$ cat config.mk
export PLATFORM = ihp-sg13g2
export DESIGN_NAME = dff_state_scanout
export DESIGN_NICKNAME = d
export VERILOG_FILES = /design/src/rtl/dff_scan_pkg.sv /design/src/rtl/scan_tick_gen.sv /design/src/rtl/dff_state_scanout.sv
export SDC_FILE = /design/constraint.sdc
export NUM_CORES = 1
export LEC_CHECK = 0
export BUFFER_PORTS_ARGS = -buffer_cell sg13g2_buf_2
export CORE_MARGIN = 20
export CORE_UTILIZATION = 62
export CTS_CLUSTER_DIAMETER = 120
export DETAILED_ROUTE_END_ITERATION = 16
export HOLD_SLACK_MARGIN = 0.06
export PLACE_DENSITY = 0.86
export REMOVE_ABC_BUFFERS = 1
export SLEW_MARGIN = 0
export SYNTH_ARGS = -nofsm -noshare
export SYNTH_HDL_FRONTEND = slang
export SYNTH_SLANG_ARGS = --single-unit
export TNS_END_PERCENT = 30
$ cat constraint.sdc
create_clock -name clk -period 2.19 [get_ports clk]
set_input_delay 0.219 -clock clk [delete_from_list [all_inputs] [get_ports clk]]
set_output_delay 0.219 -clock clk [all_outputs]
set_load 0.05 [all_outputs]
$ cat src/rtl/dff_scan_pkg.sv
// Shared definitions for the flop-state scan-out reader: FSM encoding and the
// levels the serial link rests at between frames.
package dff_scan_pkg;

  typedef enum logic [0:0] {
    ST_IDLE  = 1'b0,
    ST_SHIFT = 1'b1
  } scan_state_e;

  localparam logic IDLE_CS_N = 1'b1;
  localparam logic IDLE_SCLK = 1'b0;
  localparam logic IDLE_SDO  = 1'b0;

endpackage

$ cat src/rtl/scan_tick_gen.sv
// Half-period divider: tick is high in the last clk cycle of each DIV-cycle
// half-period; clr holds the count at zero.
module scan_tick_gen #(
  parameter int DIV = 4
) (
  input  logic clk,
  input  logic rst_n,
  input  logic clr,
  output logic tick
);

  localparam int DW = (DIV > 1) ? $clog2(DIV) : 1;
  localparam logic [DW-1:0] CNT_LAST = DW'(DIV - 1);

  logic [DW-1:0] div_cnt_r;

  assign tick = (div_cnt_r == CNT_LAST);

  // Divider count, restarting at every half-period boundary or while cleared
  always_ff @(posedge clk) begin
    if (!rst_n) begin
      div_cnt_r <= {DW{1'b0}};
    end else if (clr || tick) begin
      div_cnt_r <= {DW{1'b0}};
    end else begin
      div_cnt_r <= div_cnt_r + DW'(1);
    end
  end

endmodule

$ cat src/rtl/dff_state_scanout.sv
// Snapshots WIDTH probed flop outputs on start and shifts them out over a
// cs_n/sclk/sdo link (mode 0: sdo changes on sclk fall, sampled on rise).
module dff_state_scanout
  import dff_scan_pkg::*;
#(
  parameter int WIDTH     = 16,
  parameter int DIV       = 4,
  parameter bit MSB_FIRST = 1'b1
) (
  input  logic             clk,
  input  logic             rst_n,
  input  logic [WIDTH-1:0] probe,
  input  logic             start,
  output logic             busy,
  output logic             done,
  output logic             cs_n,
  output logic             sclk,
  output logic             sdo
);

  localparam int HW = $clog2(2 * WIDTH + 1);
  localparam logic [HW-1:0] H_LAST = HW'(2 * WIDTH);

  scan_state_e      state_r, state_nxt_s;
  logic [WIDTH-1:0] shadow_r, shadow_nxt_s;
  logic [HW-1:0]    h_r, h_nxt_s, h_inc_s;
  logic             cs_n_r, cs_n_nxt_s;
  logic             sclk_r, sclk_nxt_s;
  logic             sdo_r, sdo_nxt_s;
  logic             busy_r, busy_nxt_s;
  logic             done_r, done_nxt_s;
  logic             tick_s, clr_s;
  logic             first_bit_s, next_bit_s;
  logic [31:0]      k_s, idx_s;
  logic [WIDTH-1:0] shifted_s;

  scan_tick_gen #(.DIV(DIV)) u_tick (
    .clk   (clk),
    .rst_n (rst_n),
    .clr   (clr_s),
    .tick  (tick_s)
  );

  assign busy = busy_r;
  assign done = done_r;
  assign cs_n = cs_n_r;
  assign sclk = sclk_r;
  assign sdo  = sdo_r;

  // Bit k of the frame is held from half-period 2k; idx maps k onto the shadow
  assign h_inc_s     = h_r + HW'(1);
  assign first_bit_s = MSB_FIRST ? probe[WIDTH-1] : probe[0];
  assign k_s         = 32'(h_inc_s) >> 1;
  assign idx_s       = MSB_FIRST ? (32'(WIDTH - 1) - k_s) : k_s;
  assign shifted_s   = shadow_r >> idx_s;
  assign next_bit_s  = shifted_s[0];

  // Next-state and next-output logic for the frame sequencer
  always_comb begin
    state_nxt_s  = state_r;
    shadow_nxt_s = shadow_r;
    h_nxt_s      = h_r;
    cs_n_nxt_s   = cs_n_r;
    sclk_nxt_s   = sclk_r;
    sdo_nxt_s    = sdo_r;
    busy_nxt_s   = busy_r;
    done_nxt_s   = 1'b0;
    clr_s        = 1'b0;
    case (state_r)
      ST_IDLE: begin
        clr_s      = 1'b1;
        cs_n_nxt_s = IDLE_CS_N;
        sclk_nxt_s = IDLE_SCLK;
        busy_nxt_s = 1'b0;
        if (start) begin
          state_nxt_s  = ST_SHIFT;
          shadow_nxt_s = probe;
          cs_n_nxt_s   = 1'b0;
          busy_nxt_s   = 1'b1;
          sdo_nxt_s    = first_bit_s;
          h_nxt_s      = {HW{1'b0}};
        end else begin
          state_nxt_s = ST_IDLE;
        end
      end
      ST_SHIFT: begin
        if (tick_s) begin
          if (h_r == H_LAST) begin
            state_nxt_s = ST_IDLE;
            cs_n_nxt_s  = IDLE_CS_N;
            sclk_nxt_s  = IDLE_SCLK;
            sdo_nxt_s   = IDLE_SDO;
            busy_nxt_s  = 1'b0;
            done_nxt_s  = 1'b1;
          end else begin
            h_nxt_s    = h_inc_s;
            sclk_nxt_s = h_inc_s[0];
            if (h_inc_s[0]) begin
              sdo_nxt_s = sdo_r;
            end else if (h_inc_s == H_LAST) begin
              sdo_nxt_s = IDLE_SDO;
            end else begin
              sdo_nxt_s = next_bit_s;
            end
          end
        end else begin
          state_nxt_s = ST_SHIFT;
        end
      end
      default: begin
        state_nxt_s = ST_IDLE;
        cs_n_nxt_s  = IDLE_CS_N;
        sclk_nxt_s  = IDLE_SCLK;
        sdo_nxt_s   = IDLE_SDO;
        busy_nxt_s  = 1'b0;
      end
    endcase
  end

  // State, snapshot and output registers
  always_ff @(posedge clk) begin
    if (!rst_n) begin
      state_r  <= ST_IDLE;
      shadow_r <= {WIDTH{1'b0}};
      h_r      <= {HW{1'b0}};
      cs_n_r   <= IDLE_CS_N;
      sclk_r   <= IDLE_SCLK;
      sdo_r    <= IDLE_SDO;
      busy_r   <= 1'b0;
      done_r   <= 1'b0;
    end else begin
      state_r  <= state_nxt_s;
      shadow_r <= shadow_nxt_s;
      h_r      <= h_nxt_s;
      cs_n_r   <= cs_n_nxt_s;
      sclk_r   <= sclk_nxt_s;
      sdo_r    <= sdo_nxt_s;
      busy_r   <= busy_nxt_s;
      done_r   <= done_nxt_s;
    end
  end

endmodule

-- After elaboration in Yosys (flattened, before gate mapping)
Index checks and enable logic that the tools add are counted.
W data, S select, Z words.
- $add $sub $neg: 3
- equality and inequality tests: 8
- shift-type cells: 1
- multiplexer cells: 26
- bitwise logic cells: 2
- reductions and logical operators: 7
- operator list (cell ; number):
    $shr A16 B32 Y1 ; 1
    $mux W6 ; 3
    $mux W1 ; 17
    $eq A6 B6 Y1 const B ; 2
    $pmux W6 S2 ; 1
    $pmux W1 S2 ; 5
    $reduce_and A3 Y1 ; 3
    $add A6 B1 Y6 const B ; 1
    $sub A4 B5 Y6 const A ; 1
    $ne A2 B1 Y1 const B ; 2
    $ne A2 B2 Y1 const B ; 2
    $reduce_and A2 Y1 ; 2
    $ne A3 B2 Y1 const B ; 1
    $add A2 B1 Y2 const B ; 1
    $eq A2 B2 Y1 const B ; 1
    $not A1 Y1 ; 2
    $reduce_or A2 Y1 ; 1
    $logic_or A1 B1 Y1 ; 1
- bits in registers: 30
- input bits: 19
- output and inout bits: 5
- word-level logic and storage cells: 56

-- Longest topological paths before layout
Gate-level depths: netlist of the first run.
- word-level depth: 8
- mapped depth: 8
- depth with buffers taken out: 6

-- Cells and area by module
Synthesis of the first run repeated with hierarchy kept, for this count alone.
- cell total of the unflattened synthesis: 175
- area, all modules: 3095.2 um^2
- by module, submodules not included (module ; times used ; cells each ; area an instance (um^2) ; seq. area each (um^2)):
    dff_state_scanout ; 1 ; 167 ; 2942.8 ; 1371.7
    scan_tick_gen ; 1 ; 8 ; 152.4 ; 98.0

-- Worst setup path after synthesis of the first run
Ideal clock, no wire load.
- path type: register -> register
- from: reg h_r[2]
- to: reg h_r[3]
- setup time: 0.122 ns
- data arrival time: 0.906 ns
- required time: 2.068 ns
- setup slack: 1.162 ns
- stages on the path, launching flop included: 7
- buffers on the path: 0
- clock period less this slack: 1.028 ns
- path through: dfrbpq_1 > nor4_2 > nand3b_1 > nand2_2 > mux2_1 > a21oi_2 > nor2_2
- word-level cells in the longest chain between the ends: 4
- elaborated cells between the ends (all ways): 7
- those cells by class: 1 x add/sub; 2 x eq/ne; 3 x mux; 1 x reduce/logical
- RTL lines (element ; line ; RTL):
    start: declaration ; dff_state_scanout.sv:26 ; logic [HW-1:0] h_r, h_nxt_s, h_inc_s;
    start signal: assignment ; dff_state_scanout.sv:125 ; h_r <= {HW{1'b0}};
    start signal: assignment ; dff_state_scanout.sv:134 ; h_r <= h_nxt_s;
    $add A6 B1 Y6 ; dff_state_scanout.sv:51 ; assign h_inc_s = h_r + HW'(1);
    $mux W6 ; dff_state_scanout.sv:88 ; if (h_r == H_LAST) begin
    $mux W6 ; dff_state_scanout.sv:87 ; if (tick_s) begin
    $pmux W6 S2 ; dff_state_scanout.sv:69 ; case (state_r)
Several ways; a longest one is shown, not always the timed one. The select of a mux whose other input is x is not followed.
A chain may end at the register's enable or synchronous reset.

-- Final worst setup path of the first run
- from: reg h_r[2]
- to: reg h_r[2]
Same word-level chain as after synthesis.

==> results of run 1 <==
==> per-stage QoR <==
step                      hold slack [ns]  setup slack (ns)  instances  util [%]   power, W
final                              0.2193            0.8822        261     76.30   0.001145
after global routing               0.2209            0.7956        261     76.30   0.001182
after CTS                          0.2191            0.8860        261     76.30   0.001151
after detailed placement           0.2882            0.8975        250     73.41  0.0008723
after global placement             0.2852            0.9612        250     73.41  0.0008701
after floorplan                    0.2686            0.8935        213         -  0.0008439
==> worst paths after layout <==
path / start / end / depth (start not counted)
worst max-delay path: h_r[2]$_SDFFE_PN0P_ / h_r[2]$_SDFFE_PN0P_ / 7
worst min-delay path: probe[15] / shadow_r[15]$_SDFFE_PN0P_ / 3
worst max register to register: h_r[2]$_SDFFE_PN0P_ / h_r[2]$_SDFFE_PN0P_ / 7
worst min register to register: u_tick.div_cnt_r[0]$_SDFF_PP0_ / u_tick.div_cnt_r[0]$_SDFF_PP0_ / 1
==> cells in the mapped netlist (all sizes together), types with 4 or more instances <==
library cell  number  area share, %
nor2              14            3.5
mux2              21             12
nor3               8            2.2
buf               13            5.3
a21oi             14            4.2
a22oi              4            1.3
nand3             12            3.4
inv                6            1.0
dfrbpq            30             45
and2              18            5.0
nand2b            14            3.9
o21ai             16            4.5
nand2             11            2.6
==> per-layer routing <==
metal | up-vias | global-route usage, % | routed length, microns
Metal1 | 794 | - | -
Metal2 | 605 | 15.36 | 2757
Metal4 | 0 | 0 | 101
Metal5 | - | 0 | 0
Metal3 | 23 | 9.925 | 2258
==> where the power goes <==
| group | switching (W) | internal [W] | total [W] |
|---|---|---|---|
| sequential | 0.0000100 | 0.000767 | 0.000777 |
| clock | 0.000127 | 0.000153 | 0.000280 |
| combinational | 0.0000417 | 0.0000459 | 0.0000877 |
| total | 0.000179 | 0.000966 | 0.00115 |
==> cell families after synthesis <==
logic type | Yosys count | share of synthesized area [%]
and+or+nand+nor | 86 | 23.81
buffers and inverters | 19 | 6.261
DFF | 30 | 45.28
xor gates and xnor gates | 3 | 1.342
muxes | 21 | 11.74
other | 1 | 0.2236
AOI/OAI and AO/OA | 37 | 11.34
==> critical path: stages, from the launching register on <==
cell and delay, ns:
dfrbpq_1 0.22, buf_1 0.17, nor4_2 0.20, nand3b_1 0.15
nand2_2 0.13, mux2_1 0.20, a21oi_2 0.09, nor2_2 0.03
==> area by class of cell <==
class,count,area share [%]
multi-input cells,147,41.89
repair buffers,37,8.301
clock inverters,2,0.2913
inverters,6,0.8738
flip-flops and latches,30,39.32
clock buffers,9,3.495
tie cells,30,5.825
==> registers in the layout (all words and copies together), names as in the netlist <==
signal,count
cs_n,1
done,1
h_r,6
state_r,1
u_tick.div_cnt_r,2
sdo,1
shadow_r,16
sclk,1
busy,1
==> reports/summary.txt, run 1 <==
Status = finished clean
DP HPWL = 4001 microns
Syn avg cell area = 16.48 sq um
Net count reported at finish = 280
DRC = 0
Hold Path Class = primary input to register
Worst Setup Start Kind = register
# rows = 18
Finish-stage setup viols = 0
Boundary Pins = 24
Max Slew Vio Count = 0
Worst reg-to-reg setup slack = 0.88 ns
Post-Syn Instances = 197
Critical Path RT = 2.29 ns
# resized after CTS = 0
Number of detailed-route iterations in the first pass = 4
RSZ-0062 raised after global routing = false
CTS Root Cell = buf_4
Die height = 112.4 microns
MaxCap Viol Count = 0
DRT iter0 DRCs = 109
Netlist Area Pre-Place = 3246 sq um
Seq cells post-synth = 30
I/O Buffers = 23
Fin area = 3738 sq um
Die ar. = 12620 sq um
Crit Path Max Fanout = 8
Register area = 1470 sq um
Count of final hold-check violations = 0
Routed length per instance = 19.61 microns
Final Cycle Share = 59.72%
Tap Cells = 0
CTS Sinks = 30
Largest net degree at the start of global routing = 9
Initial antenna violation count = 0
Most frequent cells in the layout = dfrbpq_1 (30), tiehi (30), buf_2 (23)
Crit Path Category = register to register
TritonCTS clock tree = built
Post-CTS Setup Inserts = 0
CP endpoint kind = register
Normalized max-slew margin = 90.96%
P per Cell Area = 306.4 nW/um^2
Hold buffers post-CTS = 0
Fillers = 224
Worst-path clk slew = 0.04 ns
Die X = 112.4 microns
Yosys warns = 1
CTS buffer count = 9
Gr ovfl total = 0
Vias per cell = 5.448
Final Skew = 0.006292 ns
Post-Route WL = 5117 microns
Clock buffer depth = 2
Insertion delay to the later sink of the worst-skew pair = 0.22 ns
Final setup TNS = 0 ns
Sequential area share after synthesis = 45.28%
WP data arrival = 1.40 ns
First-pass GRT wire length = 8496 microns
Slew @ Worst Pin = 0.2267 ns
Fmax = 764.7 MHz
ANT nets after route = 0
Area Growth Syn to Fin = 15.15%
Final Wtd Congestion = 0.4845
Gr usage total = 6.146%
Leakage = 91.17 nW
Vias in the first global route = 1481
Initial Util = 66.26%
Via count = 1422
Multi-input logic area = 1566 sq um
Primary FF master, synth = dfrbpq_1
Max-fanout violation count = 0
Maximum vdd ir drop = 4.168 mV
ANT cells = 0
Distinct cells, synth = 29
Post-Place Cell Area = 3596 sq um
Share of cells above drive strength 1 = 14.94%
Max H-tree Level = 3
Core ar. = 4899 sq um
Fin crit period = 1.308 ns
Note: power is estimated with default switching activity, not from simulation.
==> run 2: changes to the inputs <==
--- a/config.mk
+++ b/config.mk
@@ -7,11 +7,11 @@
 export LEC_CHECK = 0
 export BUFFER_PORTS_ARGS = -buffer_cell sg13g2_buf_2
 export CORE_MARGIN = 20
-export CORE_UTILIZATION = 62
+export CORE_UTILIZATION = 58
 export CTS_CLUSTER_DIAMETER = 120
 export DETAILED_ROUTE_END_ITERATION = 16
 export HOLD_SLACK_MARGIN = 0.06
-export PLACE_DENSITY = 0.86
+export PLACE_DENSITY = 0.81
 export REMOVE_ABC_BUFFERS = 1
 export SLEW_MARGIN = 0
 export SYNTH_ARGS = -nofsm -noshare
==> constraint.sdc (replaced) <==
create_clock -name clk -period 1.3 [get_ports clk]
set_input_delay 0.13 -clock clk [delete_from_list [all_inputs] [get_ports clk]]
set_output_delay 0.13 -clock clk [all_outputs]
set_load 0.05 [all_outputs]
==> run 2 against run 1 <==
Clock skew down 0.0016 ns. Sequential share of layout area fell by 0.58 points. Die area grew 4.4%. Via count grew 1.8%. Core utilization decreased by 5.3 points. Sequential cell count is the same. Clock power grew 71%. Largest power group unchanged. Non-clock buffer count rose by 7. Highest routed layer unchanged. Critical path type unchanged.
==> reports/summary.txt, run 2 (synthesis results as in run 1) <==
Normalized max-slew margin = 90.95%
Final Skew = 0.004735 ns
DRT iter0 DRCs = 73
Area Growth Syn to Fin = 16.88%
Slowest CP cell = dfrbpq_1
Post-Route WL = 5264 microns
Final total power = 0.001937 W
Final Cycle Share = 91.63%
RSZ-0062 raised after global routing = false
Worst r2r src = h_r[0]$_SDFFE_PN0P_
# resized after CTS = 0
Finish-stage setup viols = 0
Vias per cell = 5.403
Most frequent cells in the layout = dfrbpq_1 (30), tiehi (30), buf_2 (26)
CP max stage delay = 0.26 ns
CP endpoint kind = register
P per Cell Area = 510.5 nW/um^2
Register area = 1470 sq um
Core ar. = 5343 sq um
Die X = 114.8 microns
Max-fanout violation count = 0
Crit path cell chain = buf_1, or2_1, o21ai_1, a221oi_1, a21oi_1, nor3_1, nor3_1
CTS Sinks = 30
Initial Util = 60.75%
Most flop-heavy register = shadow_r
Vias in the first global route = 1502
Routing usage on Metal4 = 0%
Insertion delay to the later sink of the worst-skew pair = 0.22 ns
DP HPWL = 4189 microns
MaxCap Viol Count = 0
Most used cell, CP = nor3_1
Global route hottest layer = Metal2
Initial antenna violation count = 0
Hold Path Sink = cs_n$_SDFFE_PN1P_
Status = finished clean
Hold path startpoint = rst_n
Setup WS pre-CTS = 0.1282 ns
Fmax = 839.5 MHz
Slew @ Worst Pin = 0.2270 ns
Post-CTS Setup Inserts = 0
Final setup TNS = 0 ns
Routed length per instance = 19.64 microns
Min-Delay Path Depth = 2
Worst reg-to-reg setup slack = 0.11 ns
Metal2 Track Usage GR = 16.24%
Tap Cells = 0
Max Slew Vio Count = 0
Share of cells above drive strength 1 = 15.67%
Net count reported at finish = 287
Die height = 114.8 microns
Multi-input logic area = 1566 sq um
I/O Buffers = 23
CTS Root Cell = buf_4
# rows = 19
Crit Path Category = register to register
CP delay by family, top = simple AND/OR/NAND/NOR gates
Die ar. = 13180 sq um
Critical Path RT = 1.40 ns
ANT nets after route = 0
Fin crit period = 1.191 ns
Largest net degree at the start of global routing = 9
Metal3 usage = 9.301%
Top flop regs = shadow_r x16, h_r x6, u_tick.div_cnt_r x2
Hold Path Class = primary input to register
First-pass GRT wire length = 8661 microns
Gr usage total = 6.164%
Via count = 1448
TritonCTS clock tree = built
ANT cells = 0
Crit Path Max Fanout = 7
Finished Core Util = 71.00%
WP buf/inv = 1
Reg2Reg Depth = 7
Maximum vdd ir drop = 3.825 mV
Fin worst setup slack = 0.1088 ns
Final Wtd Congestion = 0.4852
Count of final hold-check violations = 0
CTS buffer count = 9
Leakage = 112.0 nW
WP data arrival = 1.29 ns
Clock buffer depth = 2
Max H-tree Level = 3
Gr ovfl total = 0
Worst-path clk slew = 0.04 ns
Hold buffers post-CTS = 0
DRC = 0
Boundary Pins = 24
Number of detailed-route iterations in the first pass = 4
Worst Setup Start Kind = register
Worst r2r dst = sdo$_SDFFE_PN0P_
Largest register FFs = 16
Fillers = 277
run 2: changes by cell type in the layout (fill, tap and decap cells not counted), sizes merged:
cell,previous run,this run
buf,46,53
run 2: worst register-to-register path: cells and delay by family (launching register included):
kind,cells,stage delay (ns)
simple gates,3,0.33
compound gates,3,0.30
buf+inv,1,0.18
flops,1,0.26
run 2: worst max-delay path by stage:
stage,start,endpoint,slack [ns],cells past startpoint
6_report,h_r[0]$_SDFFE_PN0P_,sdo$_SDFFE_PN0P_,0.11,7
5_1_grt,h_r[0]$_SDFFE_PN0P_,sdo$_SDFFE_PN0P_,0.007,7
2_1_floorplan,state_r$_SDFF_PN0_,sdo$_SDFFE_PN0P_,0.004,6
3_3_place_gp,h_r[2]$_SDFFE_PN0P_,sdo$_SDFFE_PN0P_,0.19,8
4_1_cts,h_r[0]$_SDFFE_PN0P_,sdo$_SDFFE_PN0P_,0.11,7
3_5_place_dp,h_r[0]$_SDFFE_PN0P_,sdo$_SDFFE_PN0P_,0.13,7
run 2: final cells by class:
cell class	instances	share of cell area, %
multi-input cells	147	41.27
flip-flops and latches	30	38.74
repair buffers	44	9.660
tie cells	30	5.739
clock buffers	9	3.443
inverters	6	0.8608
clock inverters	2	0.2869
run 2: power breakdown:
part | total (W) | internal (W) | switching [W]
sequential | 0.00131 | 0.00129 | 0.0000173
combinational | 0.000149 | 0.0000790 | 0.0000701
clock | 0.000478 | 0.000257 | 0.000221
total | 0.00194 | 0.00163 | 0.000308
run 2: layer usage:
metal / routed length (microns) / share of wire (%)
Metal2: 2897 / 55
Metal3: 2239 / 43
Metal4: 127 / 2.4
Metal5: 0 / 0
run 2: metrics by stage:
stage / area [sq um] / hold slack [ns] / cells
finish: 3794 / 0.08142 / 268
global route: 3794 / 0.08387 / 268
CTS: 3794 / 0.08243 / 268
detailed placement: 3652 / 0.2937 / 257
global placement: 3652 / 0.2823 / 257
floorplan: 3286 / 0.1943 / 213
==> run 3: changes to the inputs <==
--- a/config.mk
+++ b/config.mk
@@ -6,12 +6,15 @@
 export NUM_CORES = 1
 export LEC_CHECK = 0
 export BUFFER_PORTS_ARGS = -buffer_cell sg13g2_buf_2
+export CELL_PAD_IN_SITES_DETAIL_PLACEMENT = 1
+export CELL_PAD_IN_SITES_GLOBAL_PLACEMENT = 1
 export CORE_MARGIN = 20
-export CORE_UTILIZATION = 58
+export CORE_UTILIZATION = 46
 export CTS_CLUSTER_DIAMETER = 120
+export CTS_CLUSTER_SIZE = 6
 export DETAILED_ROUTE_END_ITERATION = 16
 export HOLD_SLACK_MARGIN = 0.06
-export PLACE_DENSITY = 0.81
+export PLACE_DENSITY_LB_ADDON = 0.1
 export REMOVE_ABC_BUFFERS = 1
 export SLEW_MARGIN = 0
 export SYNTH_ARGS = -nofsm -noshare
==> run 3 against run 2 <==
Sequential power hardly changed. Routed wire length is 26% higher. Global-route usage hardly changed. Non-clock buffer count is 1 higher. Die area is 17% higher. Count of clock-buffer cells in the layout stayed put. Combinational power is 4% higher. Critical path depth is 1 lower. Setup slack worse by 0.027 ns. Sequential share of layout area is 0.24 points lower. Sequential cell count stayed put.
==> reports/summary.txt, run 3 (synthesis results as in run 1) <==
Status = finished clean
Die ar. = 15380 sq um
Worst-path clk slew = 0.04 ns
CTS buffer count = 9
WL Metal4 = 225 microns
Routed length per instance = 24.59 microns
Layout Cells excl Fill = 269
Slowest CP cell = dfrbpq_1
Crit Path Category = register to register
Via count = 1547
Count of final hold-check violations = 0
Dpl cells = 257
Hold buffers post-CTS = 0
Fmax = 821.2 MHz
TritonCTS clock tree = built
Post-Place Cell Area = 3656 sq um
Max H-tree Level = 3
Metal2 WL = 3692 microns
Leakage = 164.6 nW
Boundary Pins = 24
Hold Path Class = primary input to register
P per Cell Area = 508.3 nW/um^2
Initial antenna violation count = 0
Vias in the first global route = 1659
Most frequent cells in the layout = dfrbpq_1 (30), tiehi (30), buf_2 (30)
Fin worst setup slack = 0.08223 ns
Vias per cell = 5.751
Gr usage total = 6.153%
# rows = 21
Hold Path Sink = h_r[0]$_SDFFE_PN0P_
Register area = 1470 sq um
CP max stage delay = 0.24 ns
Final setup TNS = 0 ns
I/O Buffers = 23
ANT cells = 0
Share of cells above drive strength 1 = 17.84%
MaxCap Viol Count = 0
Core ar. = 6630 sq um
Maximum vdd ir drop = 5.056 mV
ANT nets after route = 0
Insertion delay to the later sink of the worst-skew pair = 0.22 ns
Reg2Reg Depth = 6
Worst setup startpoint = h_r[3]$_SDFFE_PN0P_
Worst r2r src = h_r[3]$_SDFFE_PN0P_
CTS Sinks = 30
Multi-input logic area = 1566 sq um
Tap Cells = 0
Gr ovfl total = 0
First-pass GRT wire length = 10590 microns
Top flop regs = shadow_r x16, h_r x6, u_tick.div_cnt_r x2
Post-Route WL = 6615 microns
Worst r2r dst = h_r[3]$_SDFFE_PN0P_
DP HPWL = 5220 microns
Number of detailed-route iterations in the first pass = 4
Most flop-heavy register = shadow_r
Die X = 124 microns
CTS Root Cell = buf_4
DRC = 0
Net count reported at finish = 288
Crit Path Max Fanout = 8
Clock buffer depth = 2
Worst reg-to-reg setup slack = 0.08 ns
CP endpoint kind = register
Final Wtd Congestion = 0.4948
Final Skew = 0.003909 ns
Fillers = 471
Crit path cell chain = nor4_2, nand3b_1, nand2_2, mux2_1, a21oi_2, nor2_2
Worst Setup Start Kind = register
Area Growth Syn to Fin = 17.61%
DRT iter0 DRCs = 73
Fin area = 3818 sq um
Initial Util = 48.96%
Hold path startpoint = rst_n
WP data arrival = 1.31 ns
Slew @ Worst Pin = 0.2560 ns
Worst hold slack = 0.1398 ns
Critical Path RT = 1.40 ns
Final Cycle Share = 93.67%
Routed length on Metal3 = 2696 microns
Largest register FFs = 16
Max-fanout violation count = 0
Largest net degree at the start of global routing = 9
Fin crit period = 1.218 ns
Max Slew Vio Count = 0
Die height = 124 microns
Setup WS pre-CTS = 0.08523 ns
Min-Delay Path Depth = 2
Normalized max-slew margin = 89.79%
Finish-stage setup viols = 0
[run 3: worst max path at each step]
stage	cells after the start	end	slack, ns
floorplan	6	sdo$_SDFFE_PN0P_	0.004
global placement	8	sdo$_SDFFE_PN0P_	0.11
detailed placement	6	sdo$_SDFFE_PN0P_	0.09
CTS	8	sdo$_SDFFE_PN0P_	0.07
global route	8	sdo$_SDFFE_PN0P_	-0.007
finish	6	h_r[3]$_SDFFE_PN0P_	0.08
[run 3: power breakdown]
group,internal (W),switching (W),total (W)
combinational,0.0000801,0.0000749,0.000155
clock,0.000257,0.000218,0.000475
sequential,0.00129,0.0000174,0.00131
total,0.00163,0.000310,0.00194
[run 3: critical path: cells and delay by family (launching register included)]
kind,cells,cell delay [ns]
AOI/OAI and AO/OA,1,0.08
muxes,1,0.20
and+or+nand+nor,4,0.57
DFF,1,0.24
[run 3: timing repair]
action                                  4_1_cts  5_1_grt
setup buffers                                 0        1
endpoints found under the setup margin        0        4
resized for setup                             0        5
[run 3: area by class of cell]
type	instances	share of cell area, %
Clock inverter	2	0.2852
Sequential cell	30	38.50
Inverter	6	0.9030
Multi-Input combinational cell	147	41.02
Tie cell	30	5.703
Clock buffer	9	3.422
Timing Repair Buffer	45	10.17
[run 3: per-stage QoR]
step / utilization [%] / total power [W]
after global placement: 55.14 / 0.001469
after CTS: 57.28 / 0.001957
after floorplan: - / 0.001422
after detailed placement: 55.14 / 0.001478
final: 57.58 / 0.001940
after global routing: 57.58 / 0.002015
[run 3: layer usage]
metal / vias to the layer above / part of all wire (%) / global-route usage [%]
Metal1: 810 / - / -
Metal4: 0 / 3.4 / 0.1512
Metal5: - / 0 / 0
Metal3: 32 / 41 / 8.887
Metal2: 705 / 56 / 16.58
